This design was run with a modified .lib file in place of the original IHP SG13G2 PDK's. Gate delays, capacitances and power were changed (see the excerpt below), so these are not the results of the original IHP SG13G2. The PDK's .lef, .gds and wire RC files are unchanged.

<file path="config.mk">
export PLATFORM = ihp-sg13g2
export DESIGN_NAME = timer_dev_flat
export DESIGN_NICKNAME = d
export VERILOG_FILES = /design/src/rtl/timer_dev_pkg.sv /design/src/rtl/timer_dev_if.sv /design/src/rtl/timer_dev.sv /design/src/flat_wrapper.sv
export SDC_FILE = /design/constraint.sdc
export NUM_CORES = 1
export LEC_CHECK = 0
export ABC_AREA = 1
export BUFFER_PORTS_ARGS = -buffer_cell sg13g2_buf_2
export CORE_UTILIZATION = 57
export CTS_CLUSTER_SIZE = 6
export DETAILED_ROUTE_END_ITERATION = 6
export LIB_FILES = /design/modified/sg13g2_stdcell_typ_1p20V_25C.lib
export PLACE_DENSITY = 0.82
export SLEW_MARGIN = 20
export SYNTH_ARGS = -nofsm -noshare
export SYNTH_HDL_FRONTEND = slang
export SYNTH_SLANG_ARGS = --single-unit
export TNS_END_PERCENT = 20
</file>
<file path="constraint.sdc">
create_clock -name clk -period 1.32 [get_ports clk]
set_input_delay 0.066 -clock clk [delete_from_list [all_inputs] [get_ports clk]]
set_output_delay 0.066 -clock clk [all_outputs]
set_load 0.005 [all_outputs]
</file>
<file path="src/rtl/timer_dev_pkg.sv">
// timer_dev_pkg: register map, CTRL field positions, mode codes and FSM states for timer_dev
package timer_dev_pkg;
  localparam logic [1:0] REG_CTRL = 2'd0;
  localparam logic [1:0] REG_PRESET = 2'd1;
  localparam logic [1:0] REG_COUNT = 2'd2;
  localparam logic [1:0] REG_RSVD = 2'd3;
  localparam int EN_BIT = 0;
  localparam int MODE_LSB = 1;
  localparam int MODE_MSB = 2;
  localparam int IM_BIT = 3;
  localparam logic [1:0] MODE_ONESHOT = 2'd0;
  localparam logic [1:0] MODE_RELOAD = 2'd1;
  typedef enum logic [1:0] {S_IDLE = 2'd0, S_LOAD = 2'd1, S_CNT = 2'd2, S_INT = 2'd3} state_t;
  typedef struct packed {
    logic im;
    logic [1:0] mode;
    logic en;
  } ctrl_t;
endpackage

</file>
<file path="src/rtl/timer_dev_if.sv">
// timer_dev_if: data-memory bus slice seen by the timer, plus its interrupt line
interface timer_dev_if;
  logic sel;
  logic we;
  logic [1:0] addr;
  logic [31:0] wdata;
  logic [31:0] rdata;
  logic irq;
  modport master (output sel, we, addr, wdata, input rdata, irq);
  modport slave (input sel, we, addr, wdata, output rdata, irq);
endinterface

</file>
<file path="src/rtl/timer_dev.sv">
// timer_dev: memory-mapped countdown timer with one-shot and auto-reload modes
module timer_dev
  import timer_dev_pkg::*;
#(
  parameter int CNT_W = 32
) (
  input logic clk,
  input logic reset,
  timer_dev_if.slave bus
);
  ctrl_t ctrl;
  state_t state, state_nxt;
  logic [CNT_W-1:0] preset, count;
  logic sticky, wr_ctrl, wr_preset, en_eff, int_oneshot;
  assign wr_ctrl = bus.sel & bus.we & (bus.addr == REG_CTRL);
  assign wr_preset = bus.sel & bus.we & (bus.addr == REG_PRESET);
  // FSM sees EN as it will be after this edge, so a CTRL write starts LOAD immediately
  assign en_eff = wr_ctrl ? bus.wdata[EN_BIT] : ctrl.en;
  assign int_oneshot = (state == S_INT) & (ctrl.mode != MODE_RELOAD);
  always_comb begin
    state_nxt = state;
    case (state)
      S_IDLE: state_nxt = en_eff ? S_LOAD : S_IDLE;
      S_LOAD: state_nxt = S_CNT;
      S_CNT: state_nxt = !en_eff ? S_IDLE : (count == '0 || count == CNT_W'(1)) ? S_INT : S_CNT;
      S_INT: state_nxt = int_oneshot ? S_IDLE : S_LOAD;
      default: state_nxt = S_IDLE;
    endcase
  end
  always_ff @(posedge clk or negedge reset) begin
    if (!reset) begin
      state <= S_IDLE;
      count <= '0;
    end else begin
      state <= state_nxt;
      if (state == S_LOAD) count <= preset;
      else if (state == S_CNT && en_eff && count != '0) count <= count - CNT_W'(1);
    end
  end
  // bus writes take priority over the hardware EN clear and sticky set
  always_ff @(posedge clk or negedge reset) begin
    if (!reset) begin
      ctrl <= '0;
      preset <= '0;
      sticky <= 1'b0;
    end else begin
      if (wr_ctrl) ctrl <= ctrl_t'(bus.wdata[IM_BIT:EN_BIT]);
      else if (int_oneshot) ctrl.en <= 1'b0;
      if (wr_preset) preset <= bus.wdata[CNT_W-1:0];
      if (wr_ctrl | wr_preset) sticky <= 1'b0;
      else if (int_oneshot) sticky <= 1'b1;
    end
  end
  always_comb begin
    bus.rdata = (bus.addr == REG_CTRL) ? {28'b0, ctrl} :
                (bus.addr == REG_PRESET) ? 32'(preset) :
                (bus.addr == REG_COUNT) ? 32'(count) : 32'b0;
  end
  assign bus.irq = ctrl.im & ((state == S_INT) | sticky);
endmodule

</file>
<file path="src/flat_wrapper.sv">
// flat-port wrapper written by rule: the top's interface ports become plain ports
module timer_dev_flat import timer_dev_pkg::*;
#(
  parameter int CNT_W = 32
)
  (clk, reset, bus_sel, bus_we, bus_addr, bus_wdata, bus_rdata, bus_irq);
  timer_dev_if bus_i ();
  input logic clk;
  input logic reset;
  input wire logic [$bits(bus_i.sel)-1:0] bus_sel;
  input wire logic [$bits(bus_i.we)-1:0] bus_we;
  input wire logic [$bits(bus_i.addr)-1:0] bus_addr;
  input wire logic [$bits(bus_i.wdata)-1:0] bus_wdata;
  output wire logic [$bits(bus_i.rdata)-1:0] bus_rdata;
  output wire logic [$bits(bus_i.irq)-1:0] bus_irq;
  assign bus_i.sel = bus_sel;
  assign bus_i.we = bus_we;
  assign bus_i.addr = bus_addr;
  assign bus_i.wdata = bus_wdata;
  assign bus_rdata = bus_i.rdata;
  assign bus_irq = bus_i.irq;
  timer_dev #(.CNT_W(CNT_W)) u_core (.clk(clk), .reset(reset), .bus(bus_i));
endmodule
</file>
<file path="ihp-sg13g2_excerpts/config.mk">
# Some lines of ihp-sg13g2/config.mk
# The design's config.mk overrides what is set with ?=.
export DONT_USE_CELLS += \
sg13g2_lgcp_1 \
sg13g2_sighold \
sg13g2_slgcp_1 \
sg13g2_dfrbp_2
export CORE_MARGIN ?= 17.5
export PLACE_DENSITY ?= 0.65
export MIN_ROUTING_LAYER    ?= Metal2
export MAX_ROUTING_LAYER    ?= Metal5
</file>
<file path="ihp-sg13g2_excerpts/tech.lef">
# Some lines of ihp-sg13g2/lef/sg13g2_tech.lef
LAYER Metal2
  TYPE ROUTING ;
  DIRECTION VERTICAL ;
  PITCH 0.48 ;
  WIDTH 0.20 ;
END Metal2
LAYER Metal3
  TYPE ROUTING ;
  DIRECTION HORIZONTAL ;
  PITCH 0.42 ;
  WIDTH 0.20 ;
END Metal3
LAYER Metal4
  TYPE ROUTING ;
  DIRECTION VERTICAL ;
  PITCH 0.48 ;
  WIDTH 0.20 ;
END Metal4
LAYER Metal5
  TYPE ROUTING ;
  DIRECTION HORIZONTAL ;
  PITCH 0.42 ;
  WIDTH 0.20 ;
END Metal5
# Some lines of ihp-sg13g2/lef/sg13g2_stdcell.lef
SITE CoreSite
  CLASS CORE ;
  SIZE 0.48 BY 3.78 ;
END CoreSite
</file>
<file path="ihp-sg13g2_excerpts/setRC.tcl">
# Some lines of ihp-sg13g2/setRC.tcl
# kohm/um and pF/um, for estimates until the routed wires are extracted.
set_layer_rc -layer Metal2 -resistance 2.53519E-03 -capacitance 1.69121E-04
set_layer_rc -layer Metal3 -resistance 1.54329E-03 -capacitance 1.82832E-04
set_layer_rc -layer Metal4 -resistance 6.31424E-04 -capacitance 1.66454E-04
set_layer_rc -layer Metal5 -resistance 6.84051E-04 -capacitance 8.57431E-05
set_wire_rc -signal -resistance 2.07259E-03 -capacitance 1.73072E-04
set_wire_rc -clock -resistance 2.48603E-03 -capacitance 1.44812E-04
</file>
<file path="ihp-sg13g2_excerpts/modified/cells.lib">
/* Modified .lib (not the original IHP SG13G2 values) */
/* An excerpt, not the whole library; the values are the modified ones that the flow read. It holds,
   for a selection of cell families, the type with the most instances after synthesis (run 1). Some
   cells of the worst setup path after layout (run 1) are included. Some of that path's arcs have
   their delay table, with only the index points near the path's slews and loads. Of an arc's
   conditions, only those that set its delay on the path are kept. Further tables are examples, with
   their first few index points only. Other cells, attributes and tables are omitted. */
/* /design/modified/sg13g2_stdcell_typ_1p20V_25C.lib (modified) */
library (sg13g2_stdcell_typ_1p20V_25C) {
  delay_model : table_lookup;
  capacitive_load_unit (1,pf);
  leakage_power_unit : "1pW";
  time_unit : "1ns";
  voltage_unit : "1V";
  input_threshold_pct_fall : 50;
  input_threshold_pct_rise : 50;
  nom_voltage : 1.2;
  output_threshold_pct_fall : 50;
  output_threshold_pct_rise : 50;
  slew_lower_threshold_pct_fall : 20;
  slew_lower_threshold_pct_rise : 20;
  slew_upper_threshold_pct_fall : 80;
  slew_upper_threshold_pct_rise : 80;
  power_lut_template (POWER_7x7ds1) {
    variable_1 : input_transition_time;
    variable_2 : total_output_net_capacitance;
  }
  lu_table_template (TIMING_DELAY_7x7ds1) {
    variable_1 : input_net_transition;
    variable_2 : total_output_net_capacitance;
  }
  power_lut_template (passive_POWER_7x1ds1) {
    variable_1 : input_transition_time;
  }
  cell (sg13g2_a21oi_1) {
    area : 9.072;
    cell_leakage_power : 129.359;
    pin (Y) {
      direction : "output";
      function : "!((A1*A2)+B1)";
      timing () {
        related_pin : "B1";
        timing_sense : negative_unate;
        timing_type : combinational;
        when : "(A1 * !A2)";
        cell_rise (TIMING_DELAY_7x7ds1) {
          index_1 ("0.0186, 0.0966");
          index_2 ("0.001, 0.0234, 0.039");
          values ( \
            "0.037614, 0.1512, 0.228191", \
            "0.0607531, 0.181151, 0.258353" \
          );
        }
      }
    }
    pin (A1) {
      direction : "input";
      capacitance : 0.00319476;
      rise_capacitance : 0.00316508;
      fall_capacitance : 0.00322444;
    }
    pin (A2) {
      direction : "input";
      capacitance : 0.00323246;
      rise_capacitance : 0.00328157;
      fall_capacitance : 0.00318335;
    }
    pin (B1) {
      direction : "input";
      capacitance : 0.00305099;
      rise_capacitance : 0.00312573;
      fall_capacitance : 0.00297626;
    }
  }
  cell (sg13g2_and2_1) {
    area : 9.072;
    cell_leakage_power : 273.844;
    pin (X) {
      direction : "output";
      function : "(A*B)";
      timing () {
        related_pin : "A";
        timing_sense : positive_unate;
        timing_type : combinational;
        cell_rise (TIMING_DELAY_7x7ds1) {
          index_1 ("0.0186, 0.0966");
          index_2 ("0.001, 0.0234, 0.039");
          values ( \
            "0.0570158, 0.116171, 0.153755", \
            "0.084699, 0.144691, 0.18221" \
          );
        }
      }
    }
    pin (A) {
      direction : "input";
      capacitance : 0.00363586;
      rise_capacitance : 0.00363845;
      fall_capacitance : 0.00363326;
    }
    pin (B) {
      direction : "input";
      capacitance : 0.00362665;
      rise_capacitance : 0.00370298;
      fall_capacitance : 0.00355032;
    }
  }
  cell (sg13g2_buf_1) {
    area : 7.2576;
    cell_leakage_power : 208.499;
    pin (X) {
      direction : "output";
      function : "A";
    }
    pin (A) {
      direction : "input";
      capacitance : 0.00235393;
      rise_capacitance : 0.00238444;
      fall_capacitance : 0.00232341;
    }
  }
  cell (sg13g2_buf_4) {
    area : 14.5152;
    pin (X) {
      direction : "output";
      function : "A";
      timing () {
        related_pin : "A";
        timing_sense : positive_unate;
        timing_type : combinational;
        cell_fall (TIMING_DELAY_7x7ds1) {
          index_1 ("0.0186, 0.0966");
          index_2 ("0.001, 0.0936, 0.156");
          values ( \
            "0.0512046, 0.10385, 0.132888", \
            "0.081873, 0.135345, 0.164512" \
          );
        }
      }
    }
    pin (A) {
      direction : "input";
      capacitance : 0.00385024;
      rise_capacitance : 0.00401357;
      fall_capacitance : 0.00368691;
    }
  }
  cell (sg13g2_dfrbpq_1) {
    area : 48.9888;
    cell_leakage_power : 576.883;
    pin (Q) {
      direction : "output";
      function : "IQ";
      timing () {
        related_pin : "CLK";
        timing_sense : non_unate;
        timing_type : rising_edge;
        cell_fall (TIMING_DELAY_7x7ds1) {
          index_1 ("0.0186, 0.0966");
          index_2 ("0.039, 0.0648, 0.108");
          values ( \
            "0.19011, 0.23467, 0.309233", \
            "0.21965, 0.264187, 0.338632" \
          );
        }
      }
    }
    pin (CLK) {
      direction : "input";
      capacitance : 0.00296356;
      rise_capacitance : 0.0031772;
      fall_capacitance : 0.0027143;
      internal_power () {
        rise_power (passive_POWER_7x1ds1) {
          index_1 ("0.0186, 0.0966, 0.174");
          values ( \
            "0.0161283, 0.0155643, 0.0156029" \
          );
        }
      }
    }
    pin (D) {
      direction : "input";
      capacitance : 0.00151899;
      rise_capacitance : 0.0015082;
      fall_capacitance : 0.0015298;
    }
    pin (RESET_B) {
      direction : "input";
      capacitance : 0.00544273;
      rise_capacitance : 0.00545335;
      fall_capacitance : 0.00543387;
    }
    ff (IQ,IQN) {
      clear : "RESET_B'";
      clocked_on : "CLK";
      next_state : "D";
    }
  }
  cell (sg13g2_inv_1) {
    area : 5.4432;
    cell_leakage_power : 62.3732;
    pin (Y) {
      direction : "output";
      function : "!(A)";
    }
    pin (A) {
      direction : "input";
      capacitance : 0.00418648;
      rise_capacitance : 0.00426203;
      fall_capacitance : 0.00411094;
    }
  }
  cell (sg13g2_inv_2) {
    area : 7.2576;
    pin (Y) {
      direction : "output";
      function : "!(A)";
      timing () {
        related_pin : "A";
        timing_sense : negative_unate;
        timing_type : combinational;
        cell_fall (TIMING_DELAY_7x7ds1) {
          index_1 ("0.0966, 0.174");
          index_2 ("0.001, 0.0468, 0.078");
          values ( \
            "0.0294276, 0.100834, 0.133334", \
            "0.0369475, 0.130023, 0.168226" \
          );
        }
      }
    }
    pin (A) {
      direction : "input";
      capacitance : 0.00828532;
      rise_capacitance : 0.00843354;
      fall_capacitance : 0.00813709;
    }
  }
  cell (sg13g2_mux2_1) {
    area : 18.144;
    cell_leakage_power : 305.46;
    pin (X) {
      direction : "output";
      function : "(!S*A0)+(S*A1)";
      timing () {
        related_pin : "A0";
        timing_sense : positive_unate;
        timing_type : combinational;
        cell_rise (TIMING_DELAY_7x7ds1) {
          index_1 ("0.0186, 0.0966");
          index_2 ("0.001, 0.0234, 0.039");
          values ( \
            "0.0699862, 0.132546, 0.171869", \
            "0.101446, 0.1643, 0.203709" \
          );
        }
      }
    }
    pin (A0) {
      direction : "input";
      capacitance : 0.00294738;
      rise_capacitance : 0.00299239;
      fall_capacitance : 0.00290236;
    }
    pin (A1) {
      direction : "input";
      capacitance : 0.00305769;
      rise_capacitance : 0.00310251;
      fall_capacitance : 0.00301286;
    }
    pin (S) {
      direction : "input";
      capacitance : 0.00535333;
      rise_capacitance : 0.00540239;
      fall_capacitance : 0.00530427;
    }
  }
  cell (sg13g2_nand2_1) {
    area : 7.2576;
    cell_leakage_power : 139.742;
    pin (Y) {
      direction : "output";
      function : "!(A*B)";
      internal_power () {
        related_pin : "B";
        rise_power (POWER_7x7ds1) {
          index_1 ("0.0186, 0.0966");
          index_2 ("0.001, 0.0234");
          values ( \
            "0.00329922, 0.00354876", \
            "0.0030412, 0.00331852" \
          );
        }
      }
    }
    pin (A) {
      direction : "input";
      capacitance : 0.00314566;
      rise_capacitance : 0.00319113;
      fall_capacitance : 0.0031002;
    }
    pin (B) {
      direction : "input";
      capacitance : 0.00324615;
      rise_capacitance : 0.00337467;
      fall_capacitance : 0.00311762;
    }
  }
  cell (sg13g2_nand3_1) {
    area : 9.072;
    pin (Y) {
      direction : "output";
      function : "!(A*B*C)";
      timing () {
        related_pin : "A";
        timing_sense : negative_unate;
        timing_type : combinational;
        cell_fall (TIMING_DELAY_7x7ds1) {
          index_1 ("0.0186, 0.0966, 0.174, 0.3294");
          index_2 ("0.001, 0.0234, 0.039");
          values ( \
            "0.0369009, 0.151404, 0.229577", \
            "0.0583133, 0.182348, 0.260966", \
            "0.0719319, 0.211956, 0.29213", \
            "0.0908426, 0.261414, 0.349544" \
          );
        }
      }
    }
    pin (A) {
      direction : "input";
      capacitance : 0.00313895;
      rise_capacitance : 0.00317816;
      fall_capacitance : 0.00309974;
    }
    pin (B) {
      direction : "input";
      capacitance : 0.00328034;
      rise_capacitance : 0.00339525;
      fall_capacitance : 0.00316544;
    }
    pin (C) {
      direction : "input";
      capacitance : 0.0032473;
      rise_capacitance : 0.00337927;
      fall_capacitance : 0.00311532;
    }
  }
  cell (sg13g2_nor2_1) {
    area : 7.2576;
    cell_leakage_power : 113.605;
    pin (Y) {
      direction : "output";
      function : "!(A+B)";
    }
    pin (A) {
      direction : "input";
      capacitance : 0.00322312;
      rise_capacitance : 0.00319291;
      fall_capacitance : 0.00325333;
    }
    pin (B) {
      direction : "input";
      capacitance : 0.0030942;
      rise_capacitance : 0.00317234;
      fall_capacitance : 0.00301606;
    }
  }
  cell (sg13g2_nor2_2) {
    area : 10.8864;
    pin (Y) {
      direction : "output";
      function : "!(A+B)";
      timing () {
        related_pin : "B";
        timing_sense : negative_unate;
        timing_type : combinational;
        cell_fall (TIMING_DELAY_7x7ds1) {
          index_1 ("0.0186, 0.0966");
          index_2 ("0.001, 0.0234, 0.039, 0.0648");
          values ( \
            "0.0189668, 0.045706, 0.0624527, 0.0900074", \
            "0.037088, 0.0835678, 0.105062, 0.136266" \
          );
        }
      }
    }
    pin (A) {
      direction : "input";
      capacitance : 0.00615152;
      rise_capacitance : 0.00610306;
      fall_capacitance : 0.00619998;
    }
    pin (B) {
      direction : "input";
      capacitance : 0.00594058;
      rise_capacitance : 0.00609619;
      fall_capacitance : 0.00578496;
    }
  }
  cell (sg13g2_o21ai_1) {
    area : 9.072;
    cell_leakage_power : 265.944;
    pin (Y) {
      direction : "output";
      function : "!((A1+A2)*B1)";
      timing () {
        related_pin : "B1";
        timing_sense : negative_unate;
        timing_type : combinational;
        when : "(!A1 * A2)";
        cell_rise (TIMING_DELAY_7x7ds1) {
          index_1 ("0.0186, 0.0966");
          index_2 ("0.001, 0.0234");
          values ( \
            "0.01861, 0.0737427", \
            "0.0354943, 0.104552" \
          );
        }
      }
      internal_power () {
        related_pin : "B1";
        rise_power (POWER_7x7ds1) {
          index_1 ("0.0186, 0.0966");
          index_2 ("0.001, 0.0234, 0.039");
          values ( \
            "0.00271004, 0.00353186, 0.00351966", \
            "0.00246462, 0.00315416, 0.00321652" \
          );
        }
      }
    }
    pin (A1) {
      direction : "input";
      capacitance : 0.0047876;
      rise_capacitance : 0.00491914;
      fall_capacitance : 0.00465607;
    }
    pin (A2) {
      direction : "input";
      capacitance : 0.00474365;
      rise_capacitance : 0.00500911;
      fall_capacitance : 0.0044782;
    }
    pin (B1) {
      direction : "input";
      capacitance : 0.00455767;
      rise_capacitance : 0.00468546;
      fall_capacitance : 0.00442989;
    }
  }
}
</file>
(results with the modified .lib)
# After elaboration in Yosys (flattened, before gate mapping)
# Cells that the tools add are included.
dict set report op_classes {
  n_addsub 1
  eq_ne 7
  n_bitwise 7
  n_reduce_logical 10
  muxes 15
}
# cell n
set ops {}
lappend ops {{two-way mux 32 bit} 5}
lappend ops {{== test 32 x 1 -> 1 bit, second input constant} 1}
lappend ops {{logical NOT 32 bit} 1}
lappend ops {{nonzero test 32 bit} 1}
lappend ops {{subtractor 32 x 1 -> 32 bit, second input constant} 1}
lappend ops {{two-way mux 1 bit} 8}
lappend ops {{one-hot mux 2 bit (4 select lines)} 1}
lappend ops {{== test 2 bit, second input constant} 3}
lappend ops {{nonzero test 2 bit} 3}
lappend ops {{bitwise AND 1 bit} 5}
lappend ops {{== test 2 x 1 -> 1 bit, second input constant} 2}
lappend ops {{logical NOT 2 bit} 2}
lappend ops {{logical AND 1 bit} 2}
lappend ops {{two-way mux 2 bit} 1}
lappend ops {{inequality test 2 x 1 -> 1 bit, second input constant} 1}
lappend ops {{bitwise OR 1 bit} 2}
lappend ops {{logical OR 1 bit} 1}
dict set report word_totals {
  wordCells 47
  output_inout_bits 33
  register_bits 71
  input_bits 38
}

# Logic depth before layout (Yosys ltp)
# Gate-level depths: netlist (run 1).
dict set report depth {
  ltp_word 7
  mapped_depth 13
  depth_no_buf 12
}

# Least setup slack after synthesis (run 1)
# Ideal clock, no wire load.
dict set report synth_path {
  path_kind {register -> register}
  from {register u_core.count[1]}
  to {register u_core.count[22]}
  setup_time_ns 0.096
  path_buffers 2
  synth_period_minus_slack_ns 0.985
  arrival_ns 0.890
  stages_incl_launch_ff 12
  slack_ns 0.335
  required_ns 1.224
  path_cell_list {dfrbpq_1 > nor3_2 > nand3_1 > nor2_2 > inv_2 > nor2_2 > nor2_2 > buf_8 > buf_8 > o21ai_1 > nand2_1 > o21ai_1}
}
dict set report synth_between {
  elab_chain_len 3
  word_cells_on_any_way 6
  cone_classes {1 x add/sub; 2 x mux; 3 x reduce/logical}
}
# element line
set synth_rtl {}
lappend synth_rtl {{start: declaration} timer_dev.sv:13} ;# logic [CNT_W-1:0] preset, count;
lappend synth_rtl {{start signal: assignment} timer_dev.sv:36} ;# if (state == S_LOAD) count <= preset;
lappend synth_rtl {{start signal: assignment} timer_dev.sv:37} ;# else if (state == S_CNT && en_eff && count != '0) count <= count - CNT_W'(1);
lappend synth_rtl {{subtractor 32 x 1 -> 32 bit or nonzero test 32 bit (tied branches)} timer_dev.sv:37}
lappend synth_rtl {{two-way mux 32 bit or logical AND 1 bit (tied branches)} timer_dev.sv:37}
lappend synth_rtl {{two-way mux 32 bit or nonzero test 2 bit (tied branches)} n/a}
# Several ways; a longest one is shown, not always the timed one. The select of a mux whose other input is x is not followed.
# A chain may end at the register's enable or synchronous reset.

# Worst setup path after layout (run 1)
dict set report layout_path {
  from {register u_core.count[0]}
  to {register u_core.count[15]}
}
# Same word-level chain as after synthesis.

# Cells and area after synthesis (run 1), for the excerpt's cell types
# cell_type n area_um2
set synth_cell_usage {}
lappend synth_cell_usage {nand2_1 109 791.1}
lappend synth_cell_usage {o21ai_1 90 816.5}
lappend synth_cell_usage {dfrbpq_1 71 3478.2}
lappend synth_cell_usage {inv_1 66 359.3}
lappend synth_cell_usage {nor2_1 35 254.0}
lappend synth_cell_usage {nand3_1 24 217.7}
lappend synth_cell_usage {mux2_1 21 381.0}
lappend synth_cell_usage {a21oi_1 16 145.2}
lappend synth_cell_usage {buf_1 13 94.3}
lappend synth_cell_usage {nor2_2 7 76.2}
lappend synth_cell_usage {inv_2 3 21.8}
lappend synth_cell_usage {and2_1 1 9.1}
lappend synth_cell_usage {{types not in the excerpt (14)} 48 574.7}
lappend synth_cell_usage {{all cells} 504 7219.0}

# Worst setup path after layout (run 1), arc by arc
# Extracted parasitics: loads include the wires, and delays are computed at the effective capacitance, not at the whole load.
dict set report layout_launch {
  path_kind {register -> register}
  launch_clock_arrival_ns 0.2734
}
# cell_type arc edge_in_out wire_delay_in_ns input_slew_ns fanout load_cap_pF arc_delay_ns
set layout_path_arcs {}
lappend layout_path_arcs {dfrbpq_1 {CLK -> Q} {rise -> fall} 0.0000 0.0269 6 0.0403 0.1952}
lappend layout_path_arcs {nor3_2 {B -> Y} {fall -> rise} 0.0004 0.1002 3 0.0154 0.1494}
lappend layout_path_arcs {nand3_1 {A -> Y} {rise -> fall} 0.0001 0.1265 2 0.0144 0.1412}
lappend layout_path_arcs {nor2_2 {B -> Y} {fall -> rise} 0.0003 0.1257 3 0.0178 0.1168}
lappend layout_path_arcs {inv_2 {A -> Y} {rise -> fall} 0.0002 0.1000 2 0.0158 0.0531}
lappend layout_path_arcs {nor2_2 {A -> Y} {fall -> rise} 0.0002 0.0372 1 0.0072 0.0614}
lappend layout_path_arcs {nor2_2 {B -> Y} {rise -> fall} 0.0001 0.0529 3 0.0295 0.0696}
lappend layout_path_arcs {buf_8 {A -> X} {fall -> fall} 0.0001 0.0613 8 0.0423 0.0801}
lappend layout_path_arcs {buf_4 {A -> X} {fall -> fall} 0.0008 0.0258 8 0.0431 0.0774}
lappend layout_path_arcs {o21ai_1 {B1 -> Y} {fall -> rise} 0.0013 0.0381 3 0.0113 0.0497}
lappend layout_path_arcs {nor2_1 {B -> Y} {rise -> fall} 0.0000 0.1020 1 0.0055 0.0571}
lappend layout_path_arcs {a21oi_1 {B1 -> Y} {fall -> rise} 0.0001 0.0371 1 0.0046 0.0617}
dict set report layout_capture {
  arrival_ns 1.3897
  required_ns 1.4980
  slack_ns 0.1084
}

(results with the modified .lib)
==> implementation parameters, run 1 <==
Parameter                              Value

Outcome
  Status    finished, violations left
  Failing checks    max-fanout violations

Finish
  Share of cells above drive strength 1    20.2%
  Number of fillers in the final layout    531
  Most used cells in the layout excluding fill and tap cells    109 x sg13g2_nand2_1, 90 x sg13g2_o21ai_1, 88 x sg13g2_buf_2, 71 x sg13g2_dfrbpq_1, 66 x sg13g2_inv_1
  Relative area change from synthesis to final layout    27.0%
  Most common cell after layout, fill and taps aside    sg13g2_nand2_1
  Final-stage net count    699
  Final core area utilization    74.8%
  Number of antenna repair diodes    0

Route
  Total Routed Length    15800 um
  Amount of wire on Metal4 after detailed routing    785 um
  DR WL/cell    23.6 um
  DRT iter0 DRCs    289
  TritonRoute pass-1 iters    4
  Detail Route Metal3 WL    6500 um
  Routed via count    3965
  Ratio of routed vias to standard cells    5.94
  Number of DRC violations after detailed routing    0
  ANT nets after route    0
  Metal2 WL    8470 um

Timing
  Least setup slack across all paths after layout    108 ps
  Number of max-slew violations in the final report    0
  Worst clock skew    4.13 ps
  Relative max-transition margin    89.8%
  Slew @ Worst Pin    255 ps
  Final worst-path cycle share    91.8%
  FMAX    0.825 GHz
  Pins over their fanout limit    1
  Unrepaired setup endpoints after global routing    false
  Final worst path period need    1210 ps
  Sum Neg Setup Slack    0 ps
  Final count of hold timing violations    0
  Endpoints failing setup    0

Clocking
  CTS Buffer Depth    2
  CTS clk-pin slew, worst paths    30 ps
  Clock net sink count    71
  Clock latency on the worst-skew pair    280 ps
  Clock tree from TritonCTS    done
  H-Tree Level Count    4
  Clock buffers created by TritonCTS    17
  Root cell of the clock tree    sg13g2_buf_4

Logic synthesis
  Total of warnings raised by yosys    1
  Syn Nets    542
  Cell area after synthesis    7220 um^2
  Synthesis-stage register bit count    71
  Distinct cell type count after synthesis    26
  Mean cell area of the mapped netlist    14.3 um^2
  Gate Count Post-Synth    504
  Sequential area share after synthesis    48.2%

Worst setup path
  Number of cells traversed by the worst register-to-register path    11
  Critical path endpoint category    flop
  Maximum fanout encountered on the critical timing path    8
  Startpoint types    flop
  Data arrival time of the worst path    1390 ps
  FF-to-FF Start    u_core.count[0]
  Worst Path Required    1500 ps
  Reg-to-reg endpoint    u_core.count[15]
  Classification of the worst setup path    reg -> reg
  Minimum setup slack among reg-to-reg paths    110 ps

Die
  Total Die Area    21800 um^2
  Effective utilization at floorplan    58.9%
  Ports placed on the boundary    71
  Die span in x    148 um
  Die Y-Extent    148 um
  Tapcells    0
  Number of placement rows    29
  Core box area    12300 um^2

Min path
  Worst hold path cell count    4
  Worst Hold Class    in -> reg
  Hold endpoint    u_core.ctrl[0]
  Launch instance of the worst min-delay path    bus_addr[0]

Flow run
  Count of maximum capacitance violations    0

Global route
  Pin count of the biggest net entering global routing    17
  Vias in the first global route    3986
  Remaining global-route overflow    0
  Total Routing Usage GR    10.1%
  First-pass GRT wire length    25100 um
  Antenna violations before repair    0

Placement
  Half-perimeter wire length after placement    11900 um
  Final GP Congestion    0.502
  Count of port buffers added during placement    70
  Pre-CTS worst setup slack    73.4 ps

Power and ir drop
  Maximum vdd drop    18.3 mV
  Leakage dissipation    343 nW
  Power density normalized to cell area    1160 nW/um^2
## worst max-delay path, cell delays in order (launching register included)
cell and delay [ps]:
sg13g2_dfrbpq_1 200, sg13g2_nor3_2 150, sg13g2_nand3_1 140, sg13g2_nor2_2 120, sg13g2_inv_2 50, sg13g2_nor2_2 60
sg13g2_nor2_2 70, sg13g2_buf_8 80, sg13g2_buf_4 80, sg13g2_o21ai_1 50, sg13g2_nor2_1 60, sg13g2_a21oi_1 60
## cell usage after synthesis
library cell | instances | area share, %
sg13g2_nor3_1 | 2 | 0.25
sg13g2_inv_1 | 66 | 5.0
sg13g2_nor2_1 | 35 | 3.5
sg13g2_nand2_2 | 5 | 0.75
sg13g2_nand2_1 | 109 | 11
sg13g2_inv_4 | 1 | 0.15
sg13g2_nand3_1 | 24 | 3.0
sg13g2_nor2b_2 | 1 | 0.18
sg13g2_mux2_1 | 21 | 5.3
sg13g2_a21o_1 | 2 | 0.35
sg13g2_nor2b_1 | 1 | 0.13
sg13g2_dfrbpq_1 | 71 | 48
sg13g2_buf_2 | 4 | 0.50
sg13g2_nor2_2 | 7 | 1.1
sg13g2_o21ai_1 | 90 | 11
sg13g2_nor3_2 | 2 | 0.45
sg13g2_nand2b_1 | 5 | 0.63
sg13g2_a21oi_1 | 16 | 2.0
sg13g2_buf_1 | 13 | 1.3
sg13g2_nor4_1 | 2 | 0.30
sg13g2_a21oi_2 | 2 | 0.40
sg13g2_nand4_1 | 5 | 0.75
sg13g2_buf_8 | 4 | 1.3
sg13g2_inv_2 | 3 | 0.30
sg13g2_and2_1 | 1 | 0.13
sg13g2_a22oi_1 | 12 | 1.8
## state kept, by name, summed over array words and instances, names as in the netlist
signal         cells
u_core.count      32
u_core.ctrl        4
u_core.preset     32
u_core.state       2
u_core.sticky      1
## per-stage QoR
| step | cells | cell area, um^2 | hold slack [ps] | power [mW] |
|---|---|---|---|---|
| 6_report | 668 | 9170 | 54.0 | 10.6 |
| 5_1_grt | 668 | 9170 | 70.5 | 11.0 |
| 4_1_cts | 666 | 9150 | 35.7 | 10.6 |
| 3_3_place_gp | 606 | 8120 | 197 | 8.51 |
| 2_1_floorplan | 504 | 7220 | 142 | 7.91 |
| 3_5_place_dp | 606 | 8120 | 201 | 8.61 |
## final cells by class
class	count	area (um^2)	share of cell area, %
Multi-Input combinational cell	342	3130	34.1
Inverter	70	392	4.27
Clock buffer	26	474	5.16
Sequential cell	71	3480	37.9
Timing Repair Buffer	159	1700	18.5
## power breakdown
part	internal [mW]	switching [mW]	total, mW
sequential	5.60	0.436	6.03
combinational	1.29	1.40	2.69
clock	1.25	0.636	1.88
## cell families after synthesis
| family | Yosys count | share of synthesized area, % |
|---|---|---|
| compound gates | 122 | 15.9 |
| buf+inv | 91 | 8.55 |
| flops | 71 | 48.2 |
| mux | 21 | 5.28 |
| simple gates | 199 | 22.1 |
## worst max-delay path by stage
stage	start	end	slack [ps]
2_1_floorplan	u_core.count[1]	u_core.count[22]	330
3_3_place_gp	u_core.count[1]	u_core.count[15]	130
3_5_place_dp	u_core.count[0]	u_core.count[15]	70
4_1_cts	bus_addr[1]	bus_rdata[14]	60
5_1_grt	u_core.count[0]	u_core.count[15]	20
6_report	u_core.count[0]	u_core.count[15]	110
## layer usage
layer | part of all wire (%) | track usage [%]
Metal2 | 54 | 27.0
Metal3 | 41 | 14.6
Metal4 | 5.0 | 0.339
Metal5 | 0 | 0
## timing repair
item                                    in CTS  in global routing
endpoints found under the setup margin       0                  7
resized for setup                            0                  3
hold buffers                                34                  0
setup buffers                                0                  2
hold endpoints to repair                    40                  0
Note: power is estimated with default switching activity, not from simulation.
==> run 2: changes to the inputs <==
--- a/config.mk
+++ b/config.mk
@@ -11,6 +11,7 @@
 export CTS_CLUSTER_SIZE = 6
 export DETAILED_ROUTE_END_ITERATION = 6
 export LIB_FILES = /design/modified/sg13g2_stdcell_typ_1p20V_25C.lib
+export MAX_ROUTING_LAYER = Metal4
 export PLACE_DENSITY = 0.82
 export SLEW_MARGIN = 20
 export SYNTH_ARGS = -nofsm -noshare
(results with the modified .lib)
==> implementation parameters, run 2 (synthesized netlist as in run 1, its figures left out) <==
Parameter                              Value

Timing
  Final worst-path cycle share    90.9%
  Slew @ Worst Pin    244 ps
  FMAX    0.833 GHz
  Unrepaired setup endpoints after global routing    false
  Relative max-transition margin    90.3%
  Number of max-slew violations in the final report    0
  Sum Neg Setup Slack    0 ps
  Pins over their fanout limit    1
  Endpoints failing setup    0
  Final worst path period need    1200 ps
  Final count of hold timing violations    0
  Worst clock skew    3.27 ps

Die
  Core box area    12300 um^2
  Number of placement rows    29
  Ports placed on the boundary    71
  Die Y-Extent    148 um
  Total Die Area    21800 um^2
  Die span in x    148 um
  Effective utilization at floorplan    58.9%
  Tapcells    0

Finish
  Number of antenna repair diodes    0
  Count of non-filler cells in the finished layout    668
  Final core area utilization    74.8%
  Number of fillers in the final layout    531
  Relative area change from synthesis to final layout    27.0%
  Final Cell Area    9170 um^2
  Most common cell after layout, fill and taps aside    sg13g2_nand2_1
  Share of cells above drive strength 1    20.2%
  Most used cells in the layout excluding fill and tap cells    109 x sg13g2_nand2_1, 90 x sg13g2_o21ai_1, 88 x sg13g2_buf_2, 71 x sg13g2_dfrbpq_1, 66 x sg13g2_inv_1
  Final-stage net count    699
  Largest regs    u_core.count: 32 flops, u_core.preset: 32 flops, u_core.ctrl: 4 flops

Worst setup path
  CP peak stage delay    290 ps
  Crit-path most repeated cell    sg13g2_buf_2
  Startpoint types    primary input
  Master of the slowest instance on the critical path    sg13g2_dlygate4sd3_1
  Buffering stage count on the worst path with inverters included    6
  Minimum setup slack among reg-to-reg paths    120 ps
  Data arrival time of the worst path    1130 ps
  Number of cells traversed by the worst register-to-register path    11
  Classification of the worst setup path    in -> out
  CP Cell Sequence    dlygate4sd3_1 > buf_2 > nor2_1 > buf_1 > buf_2 > buf_1 > nand2_1 > o21ai_1 > buf_2
  CP top delay family    buffers and inverters
  FF-to-FF Start    u_core.count[0]
  Reg-to-reg endpoint    u_core.count[15]
  Critical path endpoint category    output pin
  Worst Path Required    1250 ps
  Maximum fanout encountered on the critical timing path    8

Placement
  Standard cell area after detailed placement    8120 um^2
  Half-perimeter wire length after placement    11900 um
  Final GP Congestion    0.622
  Count of port buffers added during placement    70
  Number of cells in the design after placement    606

Power and ir drop
  Clk network pwr share    17.8%
  Int Power    8.13 mW
  Power density normalized to cell area    1160 nW/um^2
  Switching part of the total power    23.3%
  Relative contribution of sequential cells to total power    56.9%
  Leakage dissipation    343 nW
  Power after layout    10.6 mW
  Power dissipated by switching net loads    2.48 mW
  Maximum vdd drop    18.2 mV
  Part of the power in combinational logic    25.3%

Global route
  Remaining global-route overflow    0
  Total Routing Usage GR    14.1%
  Antenna violations before repair    0
  First-pass GRT wire length    25200 um
  Pin count of the biggest net entering global routing    17
  Vias in the first global route    3999

Clocking
  Clock latency on the worst-skew pair    280 ps
  H-Tree Level Count    4
  Clock net sink count    71
  CTS Buffer Depth    2
  CTS clk-pin slew, worst paths    30 ps
  Clock buffers created by TritonCTS    17
  Root cell of the clock tree    sg13g2_buf_4
  Clock tree from TritonCTS    done

Min path
  Hold endpoint    u_core.ctrl[0]
  Worst hold path cell count    4
  Launch instance of the worst min-delay path    bus_addr[0]
  Worst Hold Class    in -> reg

Route
  ANT nets after route    0
  TritonRoute pass-1 iters    5
  Number of DRC violations after detailed routing    0
  Total Routed Length    15800 um
  Metal2 WL    8460 um
  Amount of wire on Metal4 after detailed routing    826 um
  Ratio of routed vias to standard cells    5.92
  Routed via count    3957
  Detail Route Metal3 WL    6470 um
  DR WL/cell    23.6 um
  DRT iter0 DRCs    335

Outcome
  Status    finished, violations left
  Failing checks    max-fanout violations

Flow run
  Count of maximum capacitance violations    0
==> run 2: cell counts in the layout (fill, tap and decap cells not counted) <==
Identical to the previous run, type by type.
==> run 2: worst max path at each step <==
stage	from	to	slack (ps)	cells after the start
after floorplan	u_core.count[1]	u_core.count[22]	330	11
after global placement	u_core.count[1]	u_core.count[15]	130	11
after detailed placement	u_core.count[0]	u_core.count[15]	70	11
after CTS	bus_addr[1]	bus_rdata[14]	60	9
after global routing	u_core.count[0]	u_core.count[15]	10	11
final	bus_addr[1]	bus_rdata[16]	120	9
==> run 2: final cells by class <==
cell class	instances	area, um^2	share of cell area [%]
flip-flops and latches	71	3480	37.9
multi-input cells	342	3130	34.1
clock buffers	26	474	5.16
inverters	70	392	4.27
repair buffers	159	1700	18.5
==> run 2: layer usage <==
metal,GRT usage (%),share of wire [%]
Metal2,27.1,54
Metal3,14.6,41
Metal4,0.339,5.2
Metal5,-,0
==> run 2: stage by stage <==
step	worst slack (ps)	hold WS [ps]
floorplan	335	142
global placement	126	197
detailed placement	73.4	201
CTS	58.9	35.7
global route	14.7	64.5
finish	119	51.8
==> run 2: power by group through the flow <==
stage	clock [mW]	sequential, mW	combinational (mW)
2_1_floorplan	0	5.93	1.98
3_3_place_gp	0	6.03	2.48
3_5_place_dp	0	6.05	2.56
4_1_cts	1.90	6.03	2.65
5_1_grt	1.99	6.09	2.94
6_report	1.89	6.03	2.69
==> run 2: worst min-delay path, stage by stage <==
cell            delay (ps)
sg13g2_buf_2            60
sg13g2_nor2_2           60
sg13g2_nand3_1          60
sg13g2_o21ai_1          50
==> run 2: what timing repair did <==
item	in CTS	in global routing
hold buffers	34	0
endpoints found under the setup margin	0	8
resized for setup	0	3
setup buffers	0	2
hold endpoints to repair	40	0
